===== config.mk =====
export PLATFORM = asap7
export DESIGN_NAME = seg_scan_ctrl
export DESIGN_NICKNAME = d
export VERILOG_FILES = /design/src/rtl/seg_scan_ctrl.sv
export SDC_FILE = /design/constraint.sdc
export NUM_CORES = 1
export LEC_CHECK = 0
export ABC_AREA = 1
export BUFFER_PORTS_ARGS = -buffer_cell BUFx2_ASAP7_75t_R
export CORE_ASPECT_RATIO = 2
export CORE_MARGIN = 1
export CORE_UTILIZATION = 61
export CORNER = WC
export DETAILED_ROUTE_END_ITERATION = 6
export GPL_TIMING_DRIVEN = 0
export PLACE_DENSITY = 0.86
export REMOVE_ABC_BUFFERS = 1
export SLEW_MARGIN = 20
export SYNTH_ARGS = -nofsm -noshare
export SYNTH_HDL_FRONTEND = slang
export SYNTH_SLANG_ARGS = --single-unit

===== constraint.sdc =====
# times in ps, capacitances in fF
create_clock -name clk -period 900 [get_ports clk]
set_input_delay 180 -clock clk [delete_from_list [all_inputs] [get_ports clk]]
set_output_delay 180 -clock clk [all_outputs]
set_load 1 [all_outputs]

===== src/rtl/seg_scan_ctrl.sv =====
// -----------------------------------------------------------------------------
// seg_scan_ctrl
//
// Time-multiplexed scan controller for a common-anode multi-digit 7-segment
// display. One combinational hex-to-segment decoder outside this block is
// shared by all digits: the block presents the nibble of the digit being
// scanned on dec_in, registers the decoder's answer into seg, and drives the
// active-low digit enables. Every slot starts with a few blanked cycles so the
// new segment pattern settles before its digit is switched on.
//
// Display values are double-buffered. A bus write lands in the shadow copy and
// is moved to the active copy only on the last cycle of a frame, or at once
// while the scanner is parked, so a frame never shows a mix of old and new
// digits.
//
// Ports
//   clk      in   rising-edge clock
//   nrst     in   synchronous active-low reset
//   en       in   scan enable; low blanks the display and parks the scanner
//   wr       in   load strobe for wdata, sampled every cycle
//   wdata    in   4*DIGITS bits, nibble k = digit k
//   pending  out  shadow holds a value not yet shown
//   dec_in   out  nibble to the shared decoder (from registers)
//   dec_seg  in   decoder result {a..g}, combinational from dec_in
//   seg      out  registered segment drive {a..g}, active-high
//   an       out  DIGITS digit enables, active-low, at most one low
//   frame    out  one-cycle pulse on the last cycle of the last digit's slot
// -----------------------------------------------------------------------------
module seg_scan_ctrl #(
   parameter int DIGITS   = 4,
   parameter int PRESCALE = 1000,
   parameter int BLANK    = 2
) (
   input  logic                  clk,
   input  logic                  nrst,
   input  logic                  en,
   input  logic                  wr,
   input  logic [4*DIGITS-1:0]   wdata,
   output logic                  pending,
   output logic [3:0]            dec_in,
   input  logic [6:0]            dec_seg,
   output logic [6:0]            seg,
   output logic [DIGITS-1:0]     an,
   output logic                  frame
);

   localparam int CW = (PRESCALE > 1) ? $clog2(PRESCALE) : 1;
   localparam int IW = (DIGITS > 1) ? $clog2(DIGITS) : 1;

   localparam logic [CW-1:0] CNT_LAST = CW'(PRESCALE - 1);
   localparam logic [CW-1:0] CNT_SHOW = CW'(BLANK);
   localparam logic [IW-1:0] IDX_LAST = IW'(DIGITS - 1);

   typedef enum logic [1:0] {
      S_IDLE  = 2'd0,
      S_BLANK = 2'd1,
      S_SHOW  = 2'd2
   } state_t;

   state_t                   state;
   logic [CW-1:0]            cnt;
   logic [IW-1:0]            idx;
   logic [CW-1:0]            cnt_inc;
   logic [IW-1:0]            idx_inc;
   logic [DIGITS-1:0][3:0]   shadow;
   logic [DIGITS-1:0][3:0]   active;
   logic                     xfer;

   assign cnt_inc = cnt + 1'b1;
   assign idx_inc = (idx == IDX_LAST) ? '0 : idx + 1'b1;

   // The shared decoder sees the active nibble of the current digit.
   assign dec_in = active[idx];

   // ---------------------------------------------------------------------------
   // Scan FSM. an and frame are registered and are computed here for the
   // state being entered, so they line up with state/cnt/idx on the same cycle.
   // ---------------------------------------------------------------------------
   always_ff @(posedge clk) begin
      if (!nrst) begin
         state <= S_IDLE;
         cnt   <= '0;
         idx   <= '0;
         seg   <= '0;
         an    <= '1;
         frame <= 1'b0;
      end else begin
         // seg tracks the decoder every cycle, even while parked, so the
         // first digit of a restarted scan already has a valid pattern.
         seg   <= dec_seg;
         an    <= '1;
         frame <= 1'b0;
         if (!en) begin
            // Abandon the slot; no frame pulse is produced.
            state <= S_IDLE;
            cnt   <= '0;
            idx   <= '0;
         end else begin
            case (state)
               S_IDLE: begin
                  state <= S_BLANK;
                  cnt   <= '0;
                  idx   <= '0;
               end
               default: begin
                  if (cnt == CNT_LAST) begin
                     // Next slot always opens blanked (BLANK >= 1).
                     state <= S_BLANK;
                     cnt   <= '0;
                     idx   <= idx_inc;
                  end else begin
                     cnt <= cnt_inc;
                     if (cnt_inc >= CNT_SHOW) begin
                        state <= S_SHOW;
                        an    <= ~(DIGITS'(1) << idx);
                     end else begin
                        state <= S_BLANK;
                     end
                     if (idx == IDX_LAST && cnt_inc == CNT_LAST)
                        frame <= 1'b1;
                  end
               end
            endcase
         end
      end
   end

   // ---------------------------------------------------------------------------
   // Double buffer. A transfer slot is the frame cycle or any parked cycle.
   // A write coinciding with a transfer goes straight to the active copy, so
   // pending never rises for it. Parked writes therefore show on the next
   // cycle.
   // ---------------------------------------------------------------------------
   assign xfer = frame || (state == S_IDLE);

   always_ff @(posedge clk) begin
      if (!nrst) begin
         shadow  <= '0;
         active  <= '0;
         pending <= 1'b0;
      end else if (xfer) begin
         if (wr) begin
            active <= wdata;
            shadow <= wdata;
         end else if (pending) begin
            active <= shadow;
         end
         pending <= 1'b0;
      end else if (wr) begin
         // Last write before the transfer wins.
         shadow  <= wdata;
         pending <= 1'b1;
      end
   end

endmodule

; ---- After elaboration in Yosys (flattened, before gate mapping)
; Cells that the tools add are included.
[word_totals]
input_bits = 27
word_cells = 47
reg_bits = 59
[classes]
reduce_logical = 10
bitwise = 4
n_shift = 1
n_mux = 9
eq_ne = 3
n_addsub = 2
magnitude_cmp = 2
[ops]
columns = operator, n
row1 = 16-bit two-way mux, 2
row2 = 10-bit == test (second input constant), 2
row3 = 10-bit by 1-bit adder with 10-bit output (second input constant), 1
row4 = 10-bit by 2-bit greater-or-equal comparator with 1-bit output (second input constant), 1
row5 = 4-bit binary-select mux with 2-bit select, 1
row6 = 5-bit OR reduction, 1
row7 = 2-bit two-way mux, 2
row8 = 4-bit two-way mux, 1
row9 = 4-bit inverter, 1
row10 = 2-bit AND reduction, 2
row11 = 4-bit OR reduction, 1
row12 = 1-bit by 2-bit left shift with 4-bit output (first input constant), 1
row13 = 2-bit by 3-bit less-than comparator with 1-bit output (second input constant), 1
row14 = 1-bit two-way mux, 3
row15 = 1-bit inverter, 3
row16 = 3-bit OR reduction, 1
row17 = 2-bit by 1-bit adder with 2-bit output (second input constant), 1
row18 = 2-bit == test (second input constant), 1
row19 = 2-bit logical NOT, 1
row20 = 2-bit nonzero test, 1
row21 = 2-bit OR reduction, 1
row22 = 1-bit logical AND, 1
row23 = 1-bit logical OR, 1

; ---- Depth between registers and ports, before layout
; Gate-level depths: netlist (run 1).
[logic_depth]
word_depth = 5
ltp_mapped = 9
ltp_nobuf = 9

; ---- Worst setup path after synthesis (run 1)
; OpenSTA, ideal clock, no wires.
[synth_timing]
kind = input-to-reg
startpoint = in wr
endpoint = reg active[0] (netlist bit)
path_buffers = 2
setup_slack_ps = 448.7
t_arrival_ps = 421.4
stages = 6
path_cell_list = BUFx2 OR2x2 AND2x2 INVx1 BUFx2 AOI21x1
[synth_between]
elab_chain_cells = 2
elab_cells_between_ends = 3
cone_classes = mux (1) / reduce/logical (2)
[synth_lines]
columns = element, line_no
row1 = from (decl), 37  ; input logic wr,
row2 = 2-bit nonzero test (no line), -
row3 = 2-bit AND reduction (no line), -
row4 = to (signal assigned), 143  ; active <= wdata;
row5 = to (signal assigned), 146  ; active <= shadow;
row6 = to (decl), 66  ; logic [DIGITS-1:0][3:0] active;
; Parallel ways exist; a longest one is shown, timed or not.
; A chain may end at the register's enable or synchronous reset.

; ---- Final worst setup path (run 1)
[layout_timing]
startpoint = reg idx[1]
endpoint = out dec_in[0]
[layout_between]
elab_chain_cells = 2
[layout_lines]
columns = element, line_no
row1 = from (decl), 62  ; logic [IW-1:0] idx;
row2 = from (signal assigned), 110  ; idx <= idx_inc;
row3 = 4-bit binary-select mux with 2-bit select, 73  ; assign dec_in = active[idx];
row4 = 4-bit two-way mux (implied by the code), 73
row5 = to (decl), 40  ; output logic [3:0] dec_in,
; Every way passes these cells. The select of a mux whose other input is x is not followed.

==> results.ini, run 1 <==
[global_routing]
grt_use_total_pct=7.36
grt_max_degree=34
grt_first_pass_wirelength_um=946
first_global_vias=2390
grt_overflow=0

[timing]
finalHoldViolCount=0
worst_slew_pin_slew_ps=209
slew_viol_final=0
post-route-period-util_pct=64.2
rsz0062_at_grt=no
fmax_mhz=1730
setup_slack_ps=323
setup_viol=0
relSlewSlack_pct=34.7
setup_tns_ps=0
period_needed_ps=577
fin_skew_ps=5.71

[floorplan]
core_um2=59.5
io_pins=44
die_x_um=7.56
fp.dieH_um=13.1
start_util_pct=63.4
dieArea_um2=99.1
row_count=40

[clocking]
ctsResizeCount=0
clk_latency_ps=87
htreeDepth=3
holdBufCountCts=0
cts_max_path_buffers=2
cts_buffers=9
clock_sinks=59
cts_tree=done
clk_pin_slew_ps=30
cts_setup_buffers=0
root_buffer=BUFx4

[yosys]
ys_ff_latch=59
yosys.area.top_type=DFFHQNx1
ys_warn_count=1
avgSynthCellArea_um2=0.131
syn_area_um2=37.7
synth_cell_types=26
synth_top_area_share_pct=45.6
yosysSeqAreaShare_pct=45.6
syn_inst=288
synth_area_leaders=DFFHQNx1 (46%), NOR2x1 (8.4%), AOI21x1 (6.5%)

[layout]
nFillCells=303
synthToLayoutAreaGrowth_pct=18.1
antenna_cells=0
drive_above_1_share_pct=32.2
nets=361

[critical_path]
worst_r2r_path_depth=5
path_class=register to output port
path_max_fanout=6
rr_startpoint=cnt[1]
reg2reg_slack_ps=467
critPathMaxStageDelay_ps=102
cp.required_ps=720
rr_endpoint=an[2]
startpoint=idx[1]
crit_chain=INVx1 -> NOR2x1 -> AO22x1 -> AO221x1 -> BUFx2
cp-end-kind=output port
worst_ep_arrival_time_ps=397
slowest_stage=DFFHQNx1
worst_setup_path_start_kind=register

[route]
num_vias=2324
drc=0
drt-total-wl_um=567
viasPerCell=5.55
ant_nets=0
wl_per_cell_um=1.35
drtPass1Iterations=2
first_iter_violations=47

[worst_hold_path]
worstHoldStart=active[2]
hp-class=register to register
hold_depth=1
holdPathEnd=active[2]

[placed_design]
place_ws_ps=281
gp_congestion=0.500
port_buffers=43
place_hpwl_um=449

[power_and_ir_drop]
p_per_area_mw_per_mm2=2840
vdd_drop_max_uv=2010
p_leak_nw=499

[job]
cap_violations=0

[status]
status=finished clean

synthesized netlist by cell type, drive strengths merged:
cell type  count
NAND2         29
OA21          19
XOR2           3
AO221          4
NAND3          2
AO22           4
OR4            1
OR2            1
AOI21         21
AND4           1
NOR2          40
AO21          17
AND3           4
OAI21          5
NOR3           3
XNOR2          1
INV           46
BUF           11
OR3            1
AND2          16
DFFHQN        59
worst max-delay path: cells and delay by family, from the launching register on:
family / cells / cell delay, ps
DFF: 1 / 102
buffers and inverters: 2 / 65
AOI/OAI and AO/OA: 2 / 105
and+or+nand+nor: 1 / 38
sequential cells by signal, summed over array words and instances (netlist names):
register,count
seg,7
idx,2
state,2
cnt,10
an,4
pending,1
shadow,16
frame,1
active,16
through the flow:
step,utilization (%),area [um2],instances,total power (W),hold slack [ps]
after detailed placement,71.4,42.5,401,0.0000817,78.3
after floorplan,-,36.8,277,0.0000774,75.6
after global routing,74.8,44.5,419,0.000130,80.4
after global placement,71.1,42.3,400,0.0000815,77.5
after CTS,74.4,44.3,417,0.000127,78.4
final,74.8,44.5,419,0.000127,77.5
routing by layer:
metal / up-vias / wire, um / global-route usage [%]
M1: 996 / - / -
M2: 1219 / 172 / 11.2
M3: 67 / 324 / 16.7
M4: 42 / 27 / 2.68
M5: 0 / 43 / 4.93
M6: 0 / 0 / 0
M7: - / 0 / 0
kinds of logic (layout without fill, tap and decap cells):
kind of cell,Yosys count,after routing,share of synthesized area [%]
AOI/OAI and AO/OA,70,70,20.1
xor gates and xnor gates,4,4,1.74
buffers and inverters,57,108,7.93
DFF,59,59,45.6
and+or+nand+nor,98,98,24.6
cell usage in the layout, fill, tap and decap left out, types with 3 or more instances in the layout:
cell      instances
NOR2x1           36
AND2x2           16
BUFx4             9
INVx1            44
AO22x1            4
DFFHQNx1         59
AO221x1           4
BUFx2            46
AO21x1           17
NOR3x1            3
BUFx10            3
NAND2x1          28
NOR2x2            4
AOI21x1          21
AND3x1            4
OA21x2           19
OAI21x1           5
power breakdown:
group          total [W]  switching [W]  leakage, nW  internal (W)
registers      0.0000658     0.00000145          163     0.0000642
clock network  0.0000468      0.0000199         29.9     0.0000269
logic          0.0000140     0.00000685          306    0.00000686
total           0.000127      0.0000282          499     0.0000979
worst max path at each step:
stage          slack [ps]  cells past startpoint          to
4_1_cts               319                      5   dec_in[2]
3_3_place_gp          291                      5  active[12]
3_5_place_dp          281                      5  active[10]
2_1_floorplan         461                      6       an[0]
6_report              323                      5   dec_in[0]
5_1_grt               310                      5   dec_in[2]
final cells by class:
| type | instances | area (um2) | share of cell area (%) |
|---|---|---|---|
| Tap cell | 80 | 2.33 | 5.24 |
| Timing Repair Buffer | 46 | 3.57 | 8.02 |
| Inverter | 46 | 2.13 | 4.78 |
| Multi-Input combinational cell | 172 | 17.5 | 39.3 |
| Sequential cell | 59 | 17.2 | 38.7 |
| Clock buffer | 16 | 1.78 | 4.00 |
Power figures use the tool's default switching activity.
==> run 2, diff against run 1 <==
--- a/config.mk
+++ b/config.mk
@@ -9,11 +9,11 @@
 export BUFFER_PORTS_ARGS = -buffer_cell BUFx2_ASAP7_75t_R
 export CORE_ASPECT_RATIO = 2
 export CORE_MARGIN = 1
-export CORE_UTILIZATION = 61
+export CORE_UTILIZATION = 51
 export CORNER = WC
 export DETAILED_ROUTE_END_ITERATION = 6
 export GPL_TIMING_DRIVEN = 0
-export PLACE_DENSITY = 0.86
+export PLACE_DENSITY = 0.77
 export REMOVE_ABC_BUFFERS = 1
 export SLEW_MARGIN = 20
 export SYNTH_ARGS = -nofsm -noshare
==> constraint.sdc (replaced) <==
# times in ps, capacitances in fF
create_clock -name clk -period 529 [get_ports clk]
set_input_delay 105.8 -clock clk [delete_from_list [all_inputs] [get_ports clk]]
set_output_delay 105.8 -clock clk [all_outputs]
set_load 1 [all_outputs]
==> results.ini, run 2 (synthesis results as in run 1) <==
[status]
status=finished clean

[clocking]
clock_sinks=59
clk_pin_slew_ps=29
ctsResizeCount=0
cts_tree=done
clk_latency_ps=87
htreeDepth=3
cts_max_path_buffers=2
cts_buffers=9
root_buffer=BUFx4
holdBufCountCts=0
cts_setup_buffers=0

[critical_path]
path_max_fanout=6
path_class=register to output port
worst_setup_path_start_kind=register
worst_ep_arrival_time_ps=401
cp-end-kind=output port
crit_chain=INVx1 -> NOR2x1 -> AO22x1 -> AO221x1 -> BUFx2
critPathMaxStageDelay_ps=102
critPathBufInv=2
critical-path-top-delay-family=compound AO/OA/AOI/OAI gates
slowest_stage=DFFHQNx1
cp.required_ps=423

[layout]
drive_above_1_share_pct=32.2
final_cell_mix=DFFHQNx1 (59), BUFx2 (46), INVx1 (44), NOR2x1 (36), NAND2x1 (28)
mostFrequentLayoutCell=DFFHQNx1
top_regs=active: 16 flops, shadow: 16 flops, cnt: 10 flops
design_area_um2=44.8
fin_util_pct=62.3
multi_input_area_um2=17.5
nets=361
seqCellArea_um2=17.2
antenna_cells=0
synthToLayoutAreaGrowth_pct=18.8
nFillCells=396

[global_routing]
grt_use_total_pct=6.78
grt_first_pass_wirelength_um=959
grt_util_m3_pct=16.1
use_m4_pct=3.30
top_usage_layer=M3
m2_usage_pct=9.53
first_global_vias=2384
grt_overflow=0
grt_max_degree=34

[floorplan]
row_count=44
fp.dieH_um=14.2
io_pins=44
die_x_um=8.08
core_um2=71.9
dieArea_um2=114
start_util_pct=52.5

[timing]
slew_viol_final=0
relSlewSlack_pct=34.5
period_needed_ps=507
post-route-period-util_pct=95.8
fin_skew_ps=5.05
setup_viol=0
whs_ps=45.8
finalHoldViolCount=0
worst_slew_pin_slew_ps=209
rsz0062_at_grt=no
fmax_mhz=1970

[placed_design]
place_area_um2=42.8
place_hpwl_um=472
gp_congestion=0.491
port_buffers=43

[job]
cap_violations=0

[power_and_ir_drop]
p_per_area_mw_per_mm2=4810
p_leak_nw=500
vdd_drop_max_uv=1330

[route]
drc=0
viasPerCell=5.36
ant_nets=0
drt-total-wl_um=575
wl_per_cell_um=1.35
first_iter_violations=38
drtPass1Iterations=2
num_vias=2290

[worst_hold_path]
hp-class=input pin to register

run 2: cell count changes in the layout (fill, tap and decap cells not counted):
cell,change
BUFx12,+1
BUFx10,-1
run 2: worst reg2reg max path, delay by kind of cell, from the launching register on:
kind | cells | stage delay [ps]
compound gates | 2 | 166
flops | 1 | 111
simple gates | 3 | 135
run 2: path summary, 6_finish.rpt:
path | start | to | slack, ps | cells after the start
worst max-delay path | idx[1] | dec_in[0] | 22 | 5
worst min-delay path | dec_seg[1] | seg[1] | 46 | 2
worst max register to register | cnt[1] | an[3] | 95 | 5
worst min register to register | active[4] | active[4] | 78 | 1
run 2: report_power, final:
part,internal [W],switching [W],total (W)
logic,0.0000117,0.0000115,0.0000236
clock network,0.0000458,0.0000343,0.0000801
registers,0.000109,0.00000248,0.000112
total,0.000167,0.0000484,0.000216
run 2: stage by stage:
stage | setup WS (ps) | std cells | power [W] | TNS, ps
finish | 22.3 | 427 | 0.000216 | 0
global placement | -5.89 | 408 | 0.000138 | -74.1
global route | 2.97 | 427 | 0.000222 | 0
CTS | 17.8 | 425 | 0.000216 | 0
floorplan | 135 | 277 | 0.000131 | 0
detailed placement | -10.5 | 409 | 0.000139 | -131
run 2: cell type report:
| cell class | count | area share (%) |
|---|---|---|
| Sequential cell | 59 | 38.4 |
| Multi-Input combinational cell | 172 | 39.1 |
| Tap cell | 88 | 5.73 |
| Inverter | 46 | 4.75 |
| Timing Repair Buffer | 46 | 8.04 |
| Clock buffer | 16 | 3.97 |
run 2: metal layers:
layer | vias up | wire length (um) | share of wire, %
M5 | 0 | 37 | 6.4
M6 | 0 | 0 | 0
M1 | 996 | - | -
M4 | 39 | 31 | 5.4
M2 | 1184 | 171 | 30
M7 | - | 0 | 0
M3 | 71 | 334 | 58
==> run 3, diff against run 2 <==
--- a/config.mk
+++ b/config.mk
@@ -7,13 +7,15 @@
 export LEC_CHECK = 0
 export ABC_AREA = 1
 export BUFFER_PORTS_ARGS = -buffer_cell BUFx2_ASAP7_75t_R
+export CELL_PAD_IN_SITES_DETAIL_PLACEMENT = 0
+export CELL_PAD_IN_SITES_GLOBAL_PLACEMENT = 1
 export CORE_ASPECT_RATIO = 2
 export CORE_MARGIN = 1
-export CORE_UTILIZATION = 51
+export CORE_UTILIZATION = 45
 export CORNER = WC
 export DETAILED_ROUTE_END_ITERATION = 6
 export GPL_TIMING_DRIVEN = 0
-export PLACE_DENSITY = 0.77
+export PLACE_DENSITY_LB_ADDON = 0.1
 export REMOVE_ABC_BUFFERS = 1
 export SLEW_MARGIN = 20
 export SYNTH_ARGS = -nofsm -noshare
==> constraint.sdc (replaced) <==
# times in ps, capacitances in fF
create_clock -name clk -period 530 [get_ports clk]
set_input_delay 106 -clock clk [delete_from_list [all_inputs] [get_ports clk]]
set_output_delay 106 -clock clk [all_outputs]
set_load 1 [all_outputs]
==> results.ini, run 3 (synthesis results as in run 1) <==
[power_and_ir_drop]
p_per_area_mw_per_mm2=5120
vdd_drop_max_uv=1140
total_power_w=0.000234
p_leak_nw=517

[worst_hold_path]
hold_depth=2
holdPathEnd=seg[1]
hp-class=input pin to register
worstHoldStart=dec_seg[1]

[floorplan]
core_um2=81.5
dieArea_um2=127
io_pins=44
start_util_pct=46.2
die_x_um=8.47
fp.dieH_um=14.9
row_count=47

[timing]
fin_skew_ps=5.99
slew_viol_final=0
relSlewSlack_pct=34.0
rsz0062_at_grt=no
setup_viol=0
finalHoldViolCount=0
setup_slack_ps=26.7
worst_slew_pin_slew_ps=211
period_needed_ps=503
post-route-period-util_pct=95.0
fmax_mhz=1990

[clocking]
cts_max_path_buffers=2
htreeDepth=3
clock_sinks=59
clk_pin_slew_ps=32
clk_latency_ps=88
root_buffer=BUFx4
cts_tree=done
cts_buffers=9

[layout]
drive_above_1_share_pct=32.6
synthToLayoutAreaGrowth_pct=21.2
nFillCells=459
seqCellArea_um2=17.2
top_regs=active: 16 flops, shadow: 16 flops, cnt: 10 flops
nets=363
multi_input_area_um2=17.5
antenna_cells=0
final_cell_mix=DFFHQNx1 (59), BUFx2 (45), INVx1 (44), NOR2x1 (36), NAND2x1 (28)
mostFrequentLayoutCell=DFFHQNx1

[critical_path]
reg2reg_slack_ps=98
rr_startpoint=cnt[0]
slowest_stage=DFFHQNx1
crit_chain=INVx1 -> NOR2x1 -> AO22x1 -> AO221x1 -> BUFx2
worst_ep_arrival_time_ps=397
critPathMaxStageDelay_ps=99
critPathBufInv=2
rr_endpoint=an[2]
cp.depth=5
cp.required_ps=424
path_max_fanout=6
cp-end-kind=output port
worst_setup_path_start_kind=register
critical-path-top-delay-family=compound AO/OA/AOI/OAI gates
worst_r2r_path_depth=5
path_class=register to output port

[global_routing]
grt_overflow=0
grt_use_total_pct=6.51
grt_max_degree=34
first_global_vias=2343
grt_first_pass_wirelength_um=1000

[status]
status=finished clean

[route]
wl_per_cell_um=1.37
first_iter_violations=5
drt-total-wl_um=594
drc=0
drtPass1Iterations=3
viasPerCell=5.35
wl_m4_um=31
ant_nets=0
wl_m3_um=327
wl_m2_um=194
num_vias=2327

[placed_design]
place_hpwl_um=473
port_buffers=43
gp_congestion=0.529
place_ws_ps=-6.74

[job]
cap_violations=0

[run 3: per-layer routing]
layer / vias up / share of wire, % / track usage [%]
M7: - / 0 / 0
M6: 0 / 0 / 0
M5: 0 / 6.7 / 4.24
M4: 43 / 5.2 / 2.75
M3: 70 / 55 / 13.9
M2: 1214 / 33 / 10.9
M1: 1000 / - / -
[run 3: per-stage QoR]
stage	util [%]	cell area (um2)	cells	TNS, ps	hold slack [ps]
2_1_floorplan	-	36.8	277	0	75.6
3_3_place_gp	52.4	42.7	414	-264	77.5
3_5_place_dp	53.2	43.4	418	-43.9	77.9
4_1_cts	55.9	45.6	434	0	40.0
5_1_grt	56.0	45.7	435	0	35.0
6_report	56.0	45.7	435	0	43.2
[run 3: cell type report]
| type | instances | share of cell area (%) |
|---|---|---|
| multi-input combinational | 172 | 38.3 |
| clock inverter | 1 | 0.160 |
| timing repair buffer | 48 | 8.49 |
| sequential | 59 | 37.7 |
| inverter | 46 | 4.66 |
| tap | 94 | 6.00 |
| clock buffer | 15 | 4.72 |
[run 3: worst max-delay path by stage]
stage | start | endpoint | slack (ps)
floorplan | cnt[1] | an[0] | 136
global placement | wr | active[0] | -17
detailed placement | wr | active[3] | -7
CTS | idx[1] | dec_in[3] | 15
global route | idx[0] | dec_in[3] | 0.8
finish | idx[1] | dec_in[3] | 27
[run 3: where the power goes]
group          internal, W  total [W]  leakage, nW  switching [W]
Sequential        0.000109   0.000111          163     0.00000243
Clock            0.0000617  0.0000985         41.4      0.0000367
Combinational    0.0000120  0.0000239          313      0.0000116
Total             0.000183   0.000234          517      0.0000508
[run 3: timing repair]
item,in CTS,in global routing
gates resized for setup,0,0
hold buffers,0,0
endpoints found under the setup margin,0,1
setup buffers,0,1
